File: config.mk
export PLATFORM = ihp-sg13g2
export DESIGN_NAME = alu_share_arbiter
export DESIGN_NICKNAME = d
export VERILOG_FILES = /design/src/rtl/alu_share_arbiter.sv
export SDC_FILE = /design/constraint.sdc
export NUM_CORES = 1
export LEC_CHECK = 0
export BUFFER_PORTS_ARGS = -buffer_cell sg13g2_buf_2
export CAP_MARGIN = 20
export CELL_PAD_IN_SITES_DETAIL_PLACEMENT = 0
export CELL_PAD_IN_SITES_GLOBAL_PLACEMENT = 2
export CORE_MARGIN = 22
export CORE_UTILIZATION = 38
export CTS_BUF_LIST = sg13g2_buf_16
export CTS_CLUSTER_SIZE = 8
export DETAILED_ROUTE_END_ITERATION = 10
export HOLD_SLACK_MARGIN = 0.12
export PLACE_DENSITY = 0.91
export SLEW_MARGIN = 20
export SYNTH_ARGS = -nofsm -noshare
export SYNTH_HDL_FRONTEND = slang
export SYNTH_SLANG_ARGS = --single-unit
File: constraint.sdc
create_clock -name clk -period 2.9 [get_ports clk]
set_input_delay 0 -clock clk [delete_from_list [all_inputs] [get_ports clk]]
set_output_delay 0 -clock clk [all_outputs]
set_load 0.01 [all_outputs]
File: src/rtl/alu_share_arbiter.sv
// rtl/alu_share_arbiter.sv - round-robin arbiter sharing one ALU operand path between cores
//
// Grants one requesting core at a time. Drives the 3-bit ALUMUX select from the
// winner's code, then runs a fixed-latency sequence: start pulse, busy hold, and a
// done pulse back to the owner.
//
// Ports:
//   clk          in   rising-edge clock
//   rst          in   synchronous, active-high reset
//   req          in   [NUM_CORES]   per-core request level, sampled only while idle
//   src_sel      in   [3*NUM_CORES] per-core ALUMUX code, core k at [3k+2:3k]
//   grant        out  [NUM_CORES]   one-hot owner of the ALU path, zero when free
//   alu_mux_sel  out  [3]           ALUMUX select, 000 when nothing is granted
//   alu_start    out                pulse in the first busy cycle
//   busy         out                high while an operation is in flight or completing
//   done         out  [NUM_CORES]   completion pulse to the owner
//   err          out  [NUM_CORES]   pulse when the winning request carries an illegal code
module alu_share_arbiter #(
  parameter int NUM_CORES   = 4,
  parameter int ALU_LATENCY = 2
) (
  input  logic                     clk,
  input  logic                     rst,
  input  logic [NUM_CORES-1:0]     req,
  input  logic [3*NUM_CORES-1:0]   src_sel,
  output logic [NUM_CORES-1:0]     grant,
  output logic [2:0]               alu_mux_sel,
  output logic                     alu_start,
  output logic                     busy,
  output logic [NUM_CORES-1:0]     done,
  output logic [NUM_CORES-1:0]     err
);

  localparam int PW = (NUM_CORES > 1) ? $clog2(NUM_CORES) : 1;

  typedef enum logic [1:0] {
    IDLE = 2'd0,
    BUSY = 2'd1,
    DONE = 2'd2
  } state_t;

  state_t         state;
  logic [PW-1:0]  ptr;
  logic [3:0]     cnt;

  logic                  found;
  logic [PW-1:0]         win_idx;
  logic [2:0]            win_code;
  logic                  win_legal;
  logic [NUM_CORES-1:0]  win_onehot;
  logic [PW-1:0]         ptr_next;
  int                    j;
  int                    win_int;

  // Rotating scan starting at ptr; the index wraps explicitly so non power-of-two
  // core counts never visit a nonexistent core.
  always_comb begin
    found   = 1'b0;
    win_int = 0;
    j       = 0;
    for (int i = 0; i < NUM_CORES; i++) begin
      j = int'(ptr) + i;
      if (j >= NUM_CORES) j = j - NUM_CORES;
      if (!found && req[j]) begin
        found   = 1'b1;
        win_int = j;
      end
    end
    win_idx    = PW'(win_int);
    win_code   = src_sel[3*win_int +: 3];
    win_legal  = (win_code != 3'b000) && (win_code <= 3'b101);
    win_onehot = {{(NUM_CORES-1){1'b0}}, 1'b1} << win_idx;
    ptr_next   = (win_idx == PW'(NUM_CORES-1)) ? '0 : win_idx + PW'(1);
  end

  always_ff @(posedge clk) begin
    if (rst) begin
      state       <= IDLE;
      ptr         <= '0;
      cnt         <= '0;
      grant       <= '0;
      alu_mux_sel <= 3'b000;
      alu_start   <= 1'b0;
      busy        <= 1'b0;
      done        <= '0;
      err         <= '0;
    end else begin
      case (state)
        IDLE: begin
          grant       <= '0;
          alu_mux_sel <= 3'b000;
          alu_start   <= 1'b0;
          busy        <= 1'b0;
          done        <= '0;
          err         <= '0;
          if (found) begin
            // The pointer advances past the winner even on an illegal code so a
            // core stuck on a bad code cannot starve the others.
            ptr <= ptr_next;
            if (win_legal) begin
              grant       <= win_onehot;
              alu_mux_sel <= win_code;
              alu_start   <= 1'b1;
              busy        <= 1'b1;
              cnt         <= 4'(ALU_LATENCY - 1);
              state       <= BUSY;
            end else begin
              err <= win_onehot;
            end
          end
        end
        BUSY: begin
          alu_start <= 1'b0;
          if (cnt == 4'd0) begin
            done  <= grant;
            state <= DONE;
          end else begin
            cnt <= cnt - 4'd1;
          end
        end
        DONE: begin
          done        <= '0;
          grant       <= '0;
          alu_mux_sel <= 3'b000;
          busy        <= 1'b0;
          state       <= IDLE;
        end
        default: state <= IDLE;
      endcase
    end
  end

endmodule

# Word level (Yosys, flattened, before mapping)
# Index checks and enable logic that the tools add are counted.
# Widths: inputs -> output; s select.
op_classes:
  multipliers: 1
  eq_ne: 7
  shifts: 2
  reduce_logical: 18
  addsub: 9
  magnitude_cmp: 9
  n_mux: 47
ops:
  columns: ["operator", "n"]
  rows:
  - ["$mux 32", 8]
  - ["$lt 32x4->1 const B", 4]
  - ["$mul 3x32->32 const A", 1]
  - ["$mux 4", 8]
  - ["$shiftx 12x32->3", 1]
  - ["$pmux 4 s2", 3]
  - ["$mux 1", 14]
  - ["$sub 3x3->4 const B", 3]
  - ["$ge 3x3->1 const B", 3]
  - ["$bmux 1 s2", 4]
  - ["$mux 2", 4]
  - ["$ne 2x2->1 const B", 4]
  - ["$add 2x2->3 const B", 2]
  - ["$mux 3", 2]
  - ["$pmux 3 s2", 1]
  - ["$reduce_bool 2->1", 3]
  - ["$eq 2x2->1 const B", 2]
  - ["$logic_and 1x1->1", 4]
  - ["$logic_not 4->1", 1]
  - ["$pmux 1 s2", 2]
  - ["$pmux 2 s2", 1]
  - ["$reduce_and 2->1", 2]
  - ["$reduce_and 4->1", 1]
  - ["$shl 1x2->4 const A", 1]
  - ["12 further kinds", 14]
totals:
  word_cells: 102
  out_inout_bits: 17
  inputBits: 18
  register_bits: 25

# Depth between registers and ports, before layout
# Gate-level depths: netlist of run 1.
depth:
  word_depth: 22
  ltp_mapped: 9
  ltp_nobuf: 8

# Worst setup path before layout of run 1
# Ideal clock, no wire load.
synth_timing:
  kind: "reg2reg"
  startpoint: "register ptr[1]"
  endpoint: "register cnt[1]"
  period_less_slack_ns: 1.463
  t_arrival_ns: 1.341
  path_stages_with_launch: 9
  setup_time_ns: 0.121
  path_buffers: 1
  required_time_ns: 2.779
  path_slack_ns: 1.437
  cell_sequence: "dfrbpq_1 > mux2_1 > a221oi_1 > buf_4 > mux4_1 > nor3_2 > nand3b_1 > nand4_1 > nand3_1"
synth_between:
  elab_chain_cells: 21
  elab_cells_between_ends: 49
  classes_between: "add/sub (7); mul (1); order compare (5); eq/ne (2); shift (1); mux (24); reduce/logical (9)"
synth_rtl:
  columns: ["item", "line_no", "rtl"]
  rows:
  - ["from (decl)", "43", "logic [PW-1:0] ptr;"]
  - ["from (signal assigned)", "99", "ptr <= ptr_next;"]
  - ["branches (longest 20 deep; another with $sub 3x3->4)", null, null]
  - ["$reduce_and 4->1 (no source line) (*)", null, null]
  - ["to (signal assigned)", "105", "cnt <= 4'(ALU_LATENCY - 1);"]
  - ["to (signal assigned)", "118", "cnt <= cnt - 4'd1;"]
  - ["to (decl)", "44", "logic [3:0] cnt;"]
# Mark *: on every way between the ends. The select of a mux whose other input is x is not followed.
# A chain may end at the register's enable or synchronous reset.

# Worst setup path after layout of run 1
layout_timing:
  startpoint: "register ptr[1]"
  endpoint: "register err[0]"
layout_between:
  elab_chain_cells: 21
  elab_cells_between_ends: 49
  classes_between: "add/sub (7); mul (1); order compare (5); shift (2); mux (26); reduce/logical (8)"
layout_rtl:
  columns: ["item", "line_no", "rtl"]
  rows:
  - ["branches (longest 20 deep; another with $sub 3x3->4)", null, null]
  - ["$mux 4 (*)", "96", "if (found) begin"]
  - ["to (signal assigned)", "108", "err <= win_onehot;"]
  - ["to (decl)", "31", "output logic [NUM_CORES-1:0] err"]
# Marked as above.

==> reports/summary.txt, run 1 <==
Outcome -> finished, final reports clean
Pins over their slew limit -> 0
Number of detailed-route iterations in the first pass -> 4
RePlAce Congestion -> 0.5684
Metal3 Use GR -> 0.07397
Count of cell types in the netlist -> 27
Maximum capacitance violations -> 0
Antenna diode count -> 0
Logic depth of the worst register-to-register path -> 7
Startpoint of the most critical hold path -> src_sel[6]
Power Density -> 457.4 nW/um^2
Nets -> 211
Hold path cells -> 4
Antenna violations before repair -> 0
Largest net degree at the start of global routing -> 9
Design Power -> 0.001380 W
Hold/Removal Path Class -> in2reg
Count of pins on the block boundary -> 35
YS warnings -> 1
Worst-Skew Late Latency -> 130 ps
Required time of the worst setup path -> 2910 ps
Critical-path cell with the highest stage delay -> sg13g2_a221oi_1
Starting utilization of the core area -> 0.3948
Post-cts gate resize count -> 0
Total number of H-tree levels -> 2
Clock tree from TritonCTS -> built
Wire length of the first global-routing pass -> 7452 um
Avg Inst Size Synth -> 17.85 sq um
Number of global-route vias before repair -> 1170
CP Buf/Inv Count -> 0
Drt first-iter violations -> 65
Combinational family with the most area after synthesis -> simple AND/OR/NAND/NOR gates
Sort of element at the start of the critical path -> flip-flop
Post-synthesis sequential element count -> 25
Worst Setup Slack post-DPL -> 965.8 ps
Worst path arrival time -> 1960 ps
Ratio of final minimum period to clock period -> 0.6733
Clock edge transition at the registers on the reported setup and hold paths -> 20 ps
Clock root buffer -> sg13g2_buf_16
Maximum buffer depth of the clock tree -> 2
Unrepaired setup endpoints after global routing -> no
Least-Margin Pin Slew -> 611.7 ps
Number of clock buffers inserted by TritonCTS -> 5
Compound-Gate Fraction of Synth Area -> 0.1218
Vias after detailed routing -> 1068
Crit Path Max Fanout -> 7
Die W -> 122.1 um
Leak pwr -> 192.6 nW
Delay contributed by the slowest stage of the critical path -> 520 ps
Routed WL -> 4591 um
Max-fanout violation count -> 0
Terminus of the critical flop-to-flop path -> err[0]$_SDFFE_PP0P_
Metal4 track demand over resource in global routing -> 0
Worst path setup slack after routing -> 947.5 ps
Multiplexer share of the synthesized area -> 0.08836
Beginning of the worst register-to-register path -> ptr[1]$_SDFFE_PP0P_
Global-route usage over all layers -> 0.04658
TAP cells -> 0
Post-Synthesis Cells -> 130
Finish-stage setup viols -> 0
Final Hold Vio Count -> 0
Post-synthesis sequential area ratio -> 0.5278
Setup slack, reg-to-reg -> 950 ps
Final Core Density -> 0.5133
Worst setup EP type -> flip-flop
Most heavily used metal layer in global routing -> Metal2
Max Freq -> 0.5122 GHz
Avg WL per Cell -> 23.66 um
Endpoint, Worst Hold -> alu_mux_sel[0]$_SDFFE_PP0P_
Number of clock sinks -> 25
Proportion of layout cells with a drive suffix above 1 -> 0.2165
Worst rel slew slack -> 0.7561
Fill cell instance count of the final layout -> 353
Count of buffers inserted at the top-level ports -> 34
Synth Cell Area -> 2321 sq um
Category of cells accounting for the largest share of critical-path delay -> compound AO/OA/AOI/OAI gates
Simple-gate share of the synthesized area -> 0.2096
Area after detailed placement -> 2758 sq um
CP Cell Sequence -> mux2_1 > a221oi_1 > mux4_1 > nor3_2 > nand2b_1 > nand3_1 > a21oi_1
Final-layout setup total negative slack -> 0 ps
GRT overflow -> 0
Core footprint -> 5879 sq um
GR Layer Usage Metal2 -> 0.1178
Floorplan die area -> 14920 sq um
Maximum ir drop on the vdd rail -> 3.373 mV
Number of vias per cell -> 5.505
Layout overhead on the synthesized area -> 30.02%
Residual DRC count -> 0
Combined area of the multi-input logic cells -> 988.8 sq um
Row Count -> 20
Cell area after layout -> 3017 sq um
Vertical die dimension -> 122.1 um
Parity-gate share of the synthesized area counting xor and xnor cells -> 0.006256
Final setup skew -> 1.028 ps
Seq. cell area -> 1225 sq um
Count of antenna-violating nets left after detailed routing -> 0
Final min period -> 1952 ps
Dpl hpwl -> 3758 um
Startpoint-to-endpoint class of the critical path -> reg2reg
[layout by cell type, fill, tap and decap left out, drive strengths merged, types with 3 or more instances in the layout]
| master | n |
|---|---|
| a22oi | 10 |
| and2 | 6 |
| inv | 9 |
| mux2 | 5 |
| mux4 | 3 |
| nor2 | 19 |
| dfrbpq | 25 |
| buf | 42 |
| o21ai | 6 |
| nor2b | 5 |
| tiehi | 25 |
| nor3 | 5 |
| a21oi | 8 |
| nor4 | 3 |
| nand2 | 8 |
| nand3 | 3 |
[cells in the mapped netlist, drive strengths merged]
library cell	number	area, sq um
buf	6	67.13
dfrbpq	25	1225
a22oi	10	108.5
nand4	2	21.77
nand3	3	27.22
nor4	3	32.66
a21oi	8	78.02
nor2b	5	45.36
and2	6	54.43
xnor2	1	14.52
nor2	19	137.9
or2	2	18.14
mux2	5	90.72
mux4	3	114.3
nand2	8	58.06
o21ai	6	54.43
a21o	1	12.70
inv	6	32.66
nor3	5	59.88
nand2b	2	18.14
nand3b	1	12.70
a221oi	2	29.03
tiehi	1	7.258
[cells by family after synthesis]
family,after synthesis
AOI/OAI and AO/OA,27
xor gates and xnor gates,1
buffers and inverters,12
DFF,25
muxes,8
other,1
and+or+nand+nor,56
[state kept, by name, summed over array words and instances, names as in the netlist]
name,count
state,2
ptr,2
grant,4
alu_mux_sel,3
busy,1
err,4
done,4
cnt,4
alu_start,1
[how the worst max path moves through the flow]
stage | start | end | slack, ps | cells past startpoint
after floorplan | ptr[1]$_SDFFE_PP0P_ | cnt[1]$_SDFFE_PP0P_ | 1440 | 8
after global placement | ptr[1]$_SDFFE_PP0P_ | err[0]$_SDFFE_PP0P_ | 1040 | 7
after detailed placement | ptr[1]$_SDFFE_PP0P_ | cnt[1]$_SDFFE_PP0P_ | 970 | 7
after CTS | ptr[1]$_SDFFE_PP0P_ | cnt[1]$_SDFFE_PP0P_ | 960 | 7
after global routing | ptr[1]$_SDFFE_PP0P_ | cnt[2]$_SDFFE_PP0P_ | 820 | 7
final | ptr[1]$_SDFFE_PP0P_ | err[0]$_SDFFE_PP0P_ | 950 | 7
[metal layers]
metal,vias to the layer above,routed length [um],share of wire
Metal1,587,-,-
Metal3,16,2072,0.45
Metal5,-,0,0
Metal2,465,2466,0.54
Metal4,0,51,0.011
[what timing repair did]
item / CTS / global route
hold buffers: 1 / 0
endpoints found under the hold margin: 5 / 0
setup buffers: 0 / 0
[per-stage QoR]
stage | std cells | hold slack (ps)
after floorplan | 154 | 140.5
after global placement | 185 | 175.6
after global routing | 194 | 290.4
after CTS | 194 | 264.6
after detailed placement | 185 | 175.6
final | 194 | 268.1
[tightest hold or removal path, stage by stage]
cell	delay (ps)
sg13g2_buf_2	50
sg13g2_mux4_1	170
sg13g2_a22oi_1	70
sg13g2_nor2_1	50
[power breakdown]
group          switching, W  internal [W]  total (W)
Sequential        0.0000419      0.000582   0.000624
Clock              0.000103      0.000254   0.000357
Combinational      0.000226      0.000172   0.000399
[final cells by class]
class	count	area share
sequential	25	0.4059
multi-input combinational	92	0.3277
tie	25	0.06013
inverter	6	0.01082
clock inverter	3	0.005412
clock buffer	5	0.07517
timing repair buffer	38	0.1149
Note: power is estimated with default switching activity, not from simulation.
==> run 2: changes to the inputs <==
Settings changed: CORE_UTILIZATION 38 to 31, PLACE_DENSITY 0.91 to 0.79.
Clock period 2.9 ns to 1.6 ns, I/O delays scaled along.
==> reports/summary.txt, run 2 (same netlist as run 1, synthesis figures left out) <==
Largest net degree at the start of global routing -> 9 (unchanged)
Most heavily used metal layer in global routing -> Metal2 (unchanged)
Number of detailed-route iterations in the first pass -> 4 (unchanged)
Startpoint-to-endpoint class of the critical path -> reg2reg (unchanged)
Critical-path cell with the highest stage delay -> sg13g2_mux4_1 (was sg13g2_a221oi_1)
Design Power -> 0.002579 W (was 0.001380 W)
Nets -> 222 (was 211)
Row Count -> 22 (was 20)
Max Freq -> 0.6516 GHz (was 0.5122 GHz)
Outcome -> finished, final reports clean (unchanged)
Vias after detailed routing -> 1111 (was 1068)
Final setup skew -> 1.113 ps (was 1.028 ps)
Ratio of final minimum period to clock period -> 0.9592 (was 0.6733)
Fill cell instance count of the final layout -> 441 (was 353)
Core footprint -> 7185 sq um (was 5879 sq um)
Avg WL per Cell -> 23.47 um (was 23.66 um)
Beginning of the worst register-to-register path -> ptr[1]$_SDFFE_PP0P_ (unchanged)
Most common library cell in the layout ignoring fill and taps -> sg13g2_buf_2 (unchanged)
Final Hold Vio Count -> 0 (unchanged)
Clock root buffer -> sg13g2_buf_16 (unchanged)
Area after detailed placement -> 2809 sq um (was 2758 sq um)
Number of vias per cell -> 5.420 (was 5.505)
Worst setup EP type -> flip-flop (unchanged)
Residual DRC count -> 0 (unchanged)
Unrepaired setup endpoints after global routing -> yes (was no)
Hold/Removal Path Class -> in2reg (unchanged)
Starting utilization of the core area -> 0.3230 (was 0.3948)
Max-fanout violation count -> 0 (unchanged)
GR Layer Usage Metal2 -> 0.09943 (was 0.1178)
Delay contributed by the slowest stage of the critical path -> 270 ps (was 520 ps)
Cell area after layout -> 3121 sq um (was 3017 sq um)
Vertical die dimension -> 130.5 um (was 122.1 um)
Floorplan die area -> 17040 sq um (was 14920 sq um)
Pins over their slew limit -> 0 (unchanged)
Clock tree from TritonCTS -> built (unchanged)
Required time of the worst setup path -> 1610 ps (was 2910 ps)
Endpoint, Worst Hold -> alu_mux_sel[0]$_SDFFE_PP0P_ (unchanged)
Commonest cells after routing, fill and taps aside -> sg13g2_buf_2 (37), sg13g2_tiehi (25), sg13g2_dfrbpq_1 (24) (was sg13g2_buf_2 (34), sg13g2_dfrbpq_1 (25), sg13g2_tiehi (25))
Metal4 track demand over resource in global routing -> 0 (unchanged)
Metal3 Use GR -> 0.06353 (was 0.07397)
Die W -> 130.5 um (was 122.1 um)
Maximum buffer depth of the clock tree -> 2 (unchanged)
Startpoint of the most critical hold path -> src_sel[6] (unchanged)
Worst rel slew slack -> 0.9023 (was 0.7561)
Terminus of the critical flop-to-flop path -> err[2]$_SDFFE_PP0P_ (was err[0]$_SDFFE_PP0P_)
Crit Path Max Fanout -> 4 (was 7)
Number of global-route vias before repair -> 1142 (was 1170)
CP Cell Sequence -> mux2_1 > a221oi_1 > buf_2 > mux4_1 > nor3_2 > nand2b_2 > buf_2 > a22oi_1 > nor2_1 (was mux2_1 > a221oi_1 > mux4_1 > nor3_2 > nand2b_1 > nand3_1 > a21oi_1)
Final min period -> 1535 ps (was 1952 ps)
Final Core Density -> 0.4343 (was 0.5133)
Antenna violations before repair -> 0 (unchanged)
Critical path's most frequent cell -> sg13g2_buf_2
Logic depth of the worst register-to-register path -> 9 (was 7)
Finish-stage setup viols -> 0 (unchanged)
Number of clock buffers inserted by TritonCTS -> 5 (unchanged)
Hold path cells -> 4 (unchanged)
Global-route usage over all layers -> 0.03965 (was 0.04658)
Setup slack, reg-to-reg -> 70 ps (was 950 ps)
Proportion of layout cells with a drive suffix above 1 -> 0.2390 (was 0.2165)
Total number of H-tree levels -> 2 (unchanged)
Number of clock sinks -> 25 (unchanged)
Worst path arrival time -> 1540 ps (was 1960 ps)
TAP cells -> 0 (unchanged)
GRT overflow -> 0 (unchanged)
Count of buffers inserted at the top-level ports -> 34 (unchanged)
Worst path setup slack after routing -> 65.28 ps (was 947.5 ps)
RePlAce Congestion -> 0.5565 (was 0.5684)
Dpl hpwl -> 3932 um (was 3758 um)
Maximum ir drop on the vdd rail -> 5.674 mV (was 3.373 mV)
Power Density -> 826.3 nW/um^2 (was 457.4 nW/um^2)
Count of pins on the block boundary -> 35 (unchanged)
Worst Setup Slack post-DPL -> -108.6 ps (was 965.8 ps)
Worst-Skew Late Latency -> 130 ps (about the same)
Routed WL -> 4812 um (was 4591 um)
Least-Margin Pin Slew -> 245.0 ps (was 611.7 ps)
Sort of element at the start of the critical path -> flip-flop (unchanged)
Drt first-iter violations -> 46 (was 65)
Leak pwr -> 272.5 nW (was 192.6 nW)
Wire length of the first global-routing pass -> 7567 um (was 7452 um)
Layout overhead on the synthesized area -> 34.48% (was 30.02%)
Clock edge transition at the registers on the reported setup and hold paths -> 20 ps (about the same)
Antenna diode count -> 0 (unchanged)
Maximum capacitance violations -> 0 (unchanged)
Count of antenna-violating nets left after detailed routing -> 0 (unchanged)
==> run 2: timing repair <==
| item | in CTS | in global routing |
|---|---|---|
| pin swaps | 1 | 3 |
| hold buffers | 1 | 0 |
| resized for setup | 1 | 5 |
| setup buffers | 2 | 2 |
| hold endpoints to repair | 6 | 0 |
| cloned | 0 | 0 |
| setup endpoints to repair | 13 | 11 |
==> run 2: layout make-up <==
class | instances | area (sq um) | area share
Multi-Input combinational cell | 92 | 997.9 | 0.3198
Sequential cell | 25 | 1227 | 0.3930
Tie cell | 25 | 181.4 | 0.05814
Clock buffer | 5 | 226.8 | 0.07267
Clock inverter | 3 | 16.33 | 0.005233
Inverter | 6 | 32.66 | 0.01047
Timing Repair Buffer | 49 | 439.1 | 0.1407
==> run 2: metrics by stage <==
stage	setup TNS (ps)	instances	hold WS, ps
after floorplan	0	154	140.5
after global routing	-57.81	205	312.6
after global placement	-31.14	192	170.5
after detailed placement	-613.4	192	177.8
after CTS	0	203	274.1
final	0	205	278.7
==> run 2: worst max-delay path by stage <==
stage / start / end / slack (ps) / depth (start not counted)
floorplan: ptr[1]$_SDFFE_PP0P_ / cnt[1]$_SDFFE_PP0P_ / 140 / 8
global placement: ptr[1]$_SDFFE_PP0P_ / err[0]$_SDFFE_PP0P_ / -30 / 8
detailed placement: ptr[1]$_SDFFE_PP0P_ / err[0]$_SDFFE_PP0P_ / -110 / 8
CTS: ptr[1]$_SDFFE_PP0P_ / err[0]$_SDFFE_PP0P_ / 9 / 9
global route: ptr[1]$_SDFFE_PP0P_ / err[2]$_SDFFE_PP0P_ / -30 / 9
finish: ptr[1]$_SDFFE_PP0P_ / err[2]$_SDFFE_PP0P_ / 70 / 9
==> run 2: power by group <==
group | switching (W) | internal [W] | total (W)
clock network | 0.000187 | 0.000461 | 0.000648
registers | 0.0000793 | 0.00106 | 0.00114
logic | 0.000426 | 0.000367 | 0.000794
==> run 2: worst max-delay path, delay by kind of cell, from the launching register on <==
family,cells,cell delay [ps]
muxes,2,440
AOI/OAI and AO/OA,2,200
DFF,1,200
and+or+nand+nor,3,360
buffers and inverters,2,220
==> run 2: layer usage <==
metal,up-vias,wire [um]
Metal4,0,86
Metal1,610,-
Metal2,486,2599
Metal5,-,0
Metal3,15,2126
==> run 3: changes to the inputs <==
Settings changed: CELL_PAD_IN_SITES_DETAIL_PLACEMENT 0 to default, CELL_PAD_IN_SITES_GLOBAL_PLACEMENT 2 to default, CORE_ASPECT_RATIO from default to 0.7, CORE_UTILIZATION 31 to 40, GPL_TIMING_DRIVEN from default to 0, PLACE_DENSITY 0.79 to 0.7.
==> reports/summary.txt, run 3 (same netlist as run 1, synthesis figures left out) <==
Routed WL -> 5025 um (was 4812 um)
Metal3 routed WL -> 2186 um (was 2126 um)
Worst path arrival time -> 1620 ps (was 1540 ps)
Clock edge transition at the registers on the reported setup and hold paths -> 20 ps (about the same)
Maximum capacitance violations -> 0 (unchanged)
Largest net degree at the start of global routing -> 9 (unchanged)
Least-Margin Pin Slew -> 229.6 ps (was 245.0 ps)
Max-fanout violation count -> 0 (unchanged)
Ratio of final minimum period to clock period -> 1.003 (was 0.9592)
Logic depth of the worst register-to-register path -> 9 (unchanged)
Layout overhead on the synthesized area -> 39.95% (was 34.48%)
Final setup skew -> 2.133 ps (was 1.113 ps)
Max layer used -> Metal4 (unchanged)
Nets -> 232 (was 222)
Final min period -> 1606 ps (was 1535 ps)
Residual DRC count -> 0 (unchanged)
Delay contributed by the slowest stage of the critical path -> 190 ps (was 270 ps)
Wire length of the first global-routing pass -> 7740 um (was 7567 um)
Most common library cell in the layout ignoring fill and taps -> sg13g2_buf_2 (unchanged)
Beginning of the worst register-to-register path -> ptr[1]$_SDFFE_PP0P_ (unchanged)
Number of clock buffers inserted by TritonCTS -> 5 (unchanged)
Worst rel slew slack -> 0.9085 (was 0.9023)
Avg WL per Cell -> 23.37 um (was 23.47 um)
Number of global-route vias before repair -> 1216 (was 1142)
Worst path setup slack after routing -> -5.533 ps (was 65.28 ps)
Final Hold Vio Count -> 0 (unchanged)
Antenna violations before repair -> 0 (unchanged)
Fin cells -> 215 (was 205)
Pins over their slew limit -> 0 (unchanged)
Count of antenna-violating nets left after detailed routing -> 0 (unchanged)
Antenna diode count -> 0 (unchanged)
Crit Path Max Fanout -> 4 (unchanged)
Dpl cells -> 191 (was 192)
Area after detailed placement -> 2825 sq um (was 2809 sq um)
Maximum buffer depth of the clock tree -> 2 (unchanged)
Max Freq -> 0.6228 GHz (was 0.6516 GHz)
Failing checks -> setup timing
Metal4 WL -> 49 um (was 86 um)
Dpl hpwl -> 3973 um (was 3932 um)
Row Count -> 16 (was 22)
Fill cell instance count of the final layout -> 299 (was 441)
Leak pwr -> 158.9 nW (was 272.5 nW)
Number of vias per cell -> 5.386 (was 5.420)
Maximum ir drop on the vdd rail -> 4.871 mV (was 5.674 mV)
Number of detailed-route iterations in the first pass -> 4 (unchanged)
Final-layout setup total negative slack -> -5.533 ps (was 0 ps)
Floorplan die area -> 14550 sq um (was 17040 sq um)
Power Density -> 824.8 nW/um^2 (was 826.3 nW/um^2)
Drt first-iter violations -> 75 (was 46)
Die W -> 135.0 um (was 130.5 um)
Finish-stage setup viols -> 1 (was 0)
Hold path cells -> 2 (was 4)
Vertical die dimension -> 107.7 um (was 130.5 um)
Clock root buffer -> sg13g2_buf_16 (unchanged)
CP Buf/Inv Count -> 2 (unchanged)
Critical-path cell with the highest stage delay -> sg13g2_dfrbpq_2 (was sg13g2_mux4_1)
Commonest cells after routing, fill and taps aside -> sg13g2_buf_2 (38), sg13g2_tiehi (25), sg13g2_dfrbpq_1 (24) (was sg13g2_buf_2 (37), sg13g2_tiehi (25), sg13g2_dfrbpq_1 (24))
Category of cells accounting for the largest share of critical-path delay -> simple AND/OR/NAND/NOR gates (was multiplexers)
Worst Setup Slack post-DPL -> -87.99 ps (was -108.6 ps)
Total number of H-tree levels -> 2 (unchanged)
TAP cells -> 0 (unchanged)
Unrepaired setup endpoints after global routing -> yes (unchanged)
CP Cell Sequence -> mux2_1 > a221oi_1 > buf_4 > buf_1 > mux4_1 > nor3_2 > nand3b_1 > nand4_1 > nand3_1 (was mux2_1 > a221oi_1 > buf_2 > mux4_1 > nor3_2 > nand2b_2 > buf_2 > a22oi_1 > nor2_1)
Starting utilization of the core area -> 0.4229 (was 0.3230)
Startpoint-to-endpoint class of the critical path -> reg2reg (unchanged)
Core footprint -> 5487 sq um (was 7185 sq um)
Startpoint of the most critical hold path -> busy$_SDFFE_PP0P_ (was src_sel[6])
Cell area after layout -> 3248 sq um (was 3121 sq um)
Required time of the worst setup path -> 1610 ps (about the same)
GRT overflow -> 0 (unchanged)
Vias after detailed routing -> 1158 (was 1111)
RePlAce Congestion -> 0.5689 (was 0.5565)
Hold/Removal Path Class -> reg2reg (was in2reg)
Terminus of the critical flop-to-flop path -> cnt[1]$_SDFFE_PP0P_ (was err[2]$_SDFFE_PP0P_)
Setup slack, reg-to-reg -> -6 ps (was 70 ps)
Global-route usage over all layers -> 0.05006 (was 0.03965)
Clock tree from TritonCTS -> built (unchanged)
Count of pins on the block boundary -> 35 (unchanged)
DRT Metal2 WL -> 2789 um (was 2599 um)
Worst setup EP type -> flip-flop (unchanged)
Sort of element at the start of the critical path -> flip-flop (unchanged)
Worst-Skew Late Latency -> 140 ps (was 130 ps)
Endpoint, Worst Hold -> busy$_SDFFE_PP0P_ (was alu_mux_sel[0]$_SDFFE_PP0P_)
Outcome -> finished, violations left (was finished, final reports clean)
Number of clock sinks -> 25 (unchanged)
Proportion of layout cells with a drive suffix above 1 -> 0.2698 (was 0.2390)
Count of buffers inserted at the top-level ports -> 34 (unchanged)
run 3: layout make-up:
class,count,area [sq um],area share
Sequential cell,25,1227,0.3777
Multi-Input combinational cell,92,1029,0.3168
Timing Repair Buffer,53,468.1,0.1441
Clock buffer,5,226.8,0.06983
Tie cell,25,181.4,0.05587
Buffer,6,67.13,0.02067
Inverter,6,32.66,0.01006
Clock inverter,3,16.33,0.005028
run 3: worst max-delay path by stage:
stage / start / endpoint / cells after the start
4_1_cts: ptr[1]$_SDFFE_PP0P_ / cnt[1]$_SDFFE_PP0P_ / 8
6_report: ptr[1]$_SDFFE_PP0P_ / cnt[1]$_SDFFE_PP0P_ / 9
2_1_floorplan: ptr[1]$_SDFFE_PP0P_ / cnt[1]$_SDFFE_PP0P_ / 8
3_5_place_dp: ptr[1]$_SDFFE_PP0P_ / cnt[1]$_SDFFE_PP0P_ / 8
5_1_grt: ptr[1]$_SDFFE_PP0P_ / cnt[1]$_SDFFE_PP0P_ / 9
3_3_place_gp: ptr[1]$_SDFFE_PP0P_ / cnt[1]$_SDFFE_PP0P_ / 8
run 3: per-stage QoR:
stage	util	hold slack, ps	total power (W)
2_1_floorplan	-	140.5	0.001676
3_5_place_dp	0.5149	229.8	0.001901
3_3_place_gp	0.5109	241.1	0.001864
5_1_grt	0.5919	322.9	0.002810
4_1_cts	0.5668	284.1	0.002584
6_report	0.5919	306.7	0.002679
run 3: per-layer routing:
metal,vias to the layer above,track usage
Metal5,-,0
Metal4,0,0
Metal3,14,0.07911
Metal2,516,0.1281
Metal1,628,-
run 3: what timing repair did:
item,4_1_cts,5_1_grt
pin swaps,4,13
setup buffers,3,12
resized for setup,1,10
hold buffers,1,0
endpoints found under the setup margin,7,17
gates cloned,0,0
hold endpoints to repair,4,0
run 3: power by group:
part / switching (W) / internal [W]
Sequential: 0.0000680 / 0.00106
Clock: 0.000190 / 0.000461
Combinational: 0.000477 / 0.000425
Total: 0.000735 / 0.00194
run 3: worst reg2reg max path, stage by stage (launching register included):
cell and delay, ps:
sg13g2_dfrbpq_2 190, sg13g2_mux2_1 160, sg13g2_a221oi_1 170, sg13g2_buf_4 150, sg13g2_buf_1 80, sg13g2_mux4_1 190, sg13g2_nor3_2 190, sg13g2_nand3b_1 160
sg13g2_nand4_1 130, sg13g2_nand3_1 70
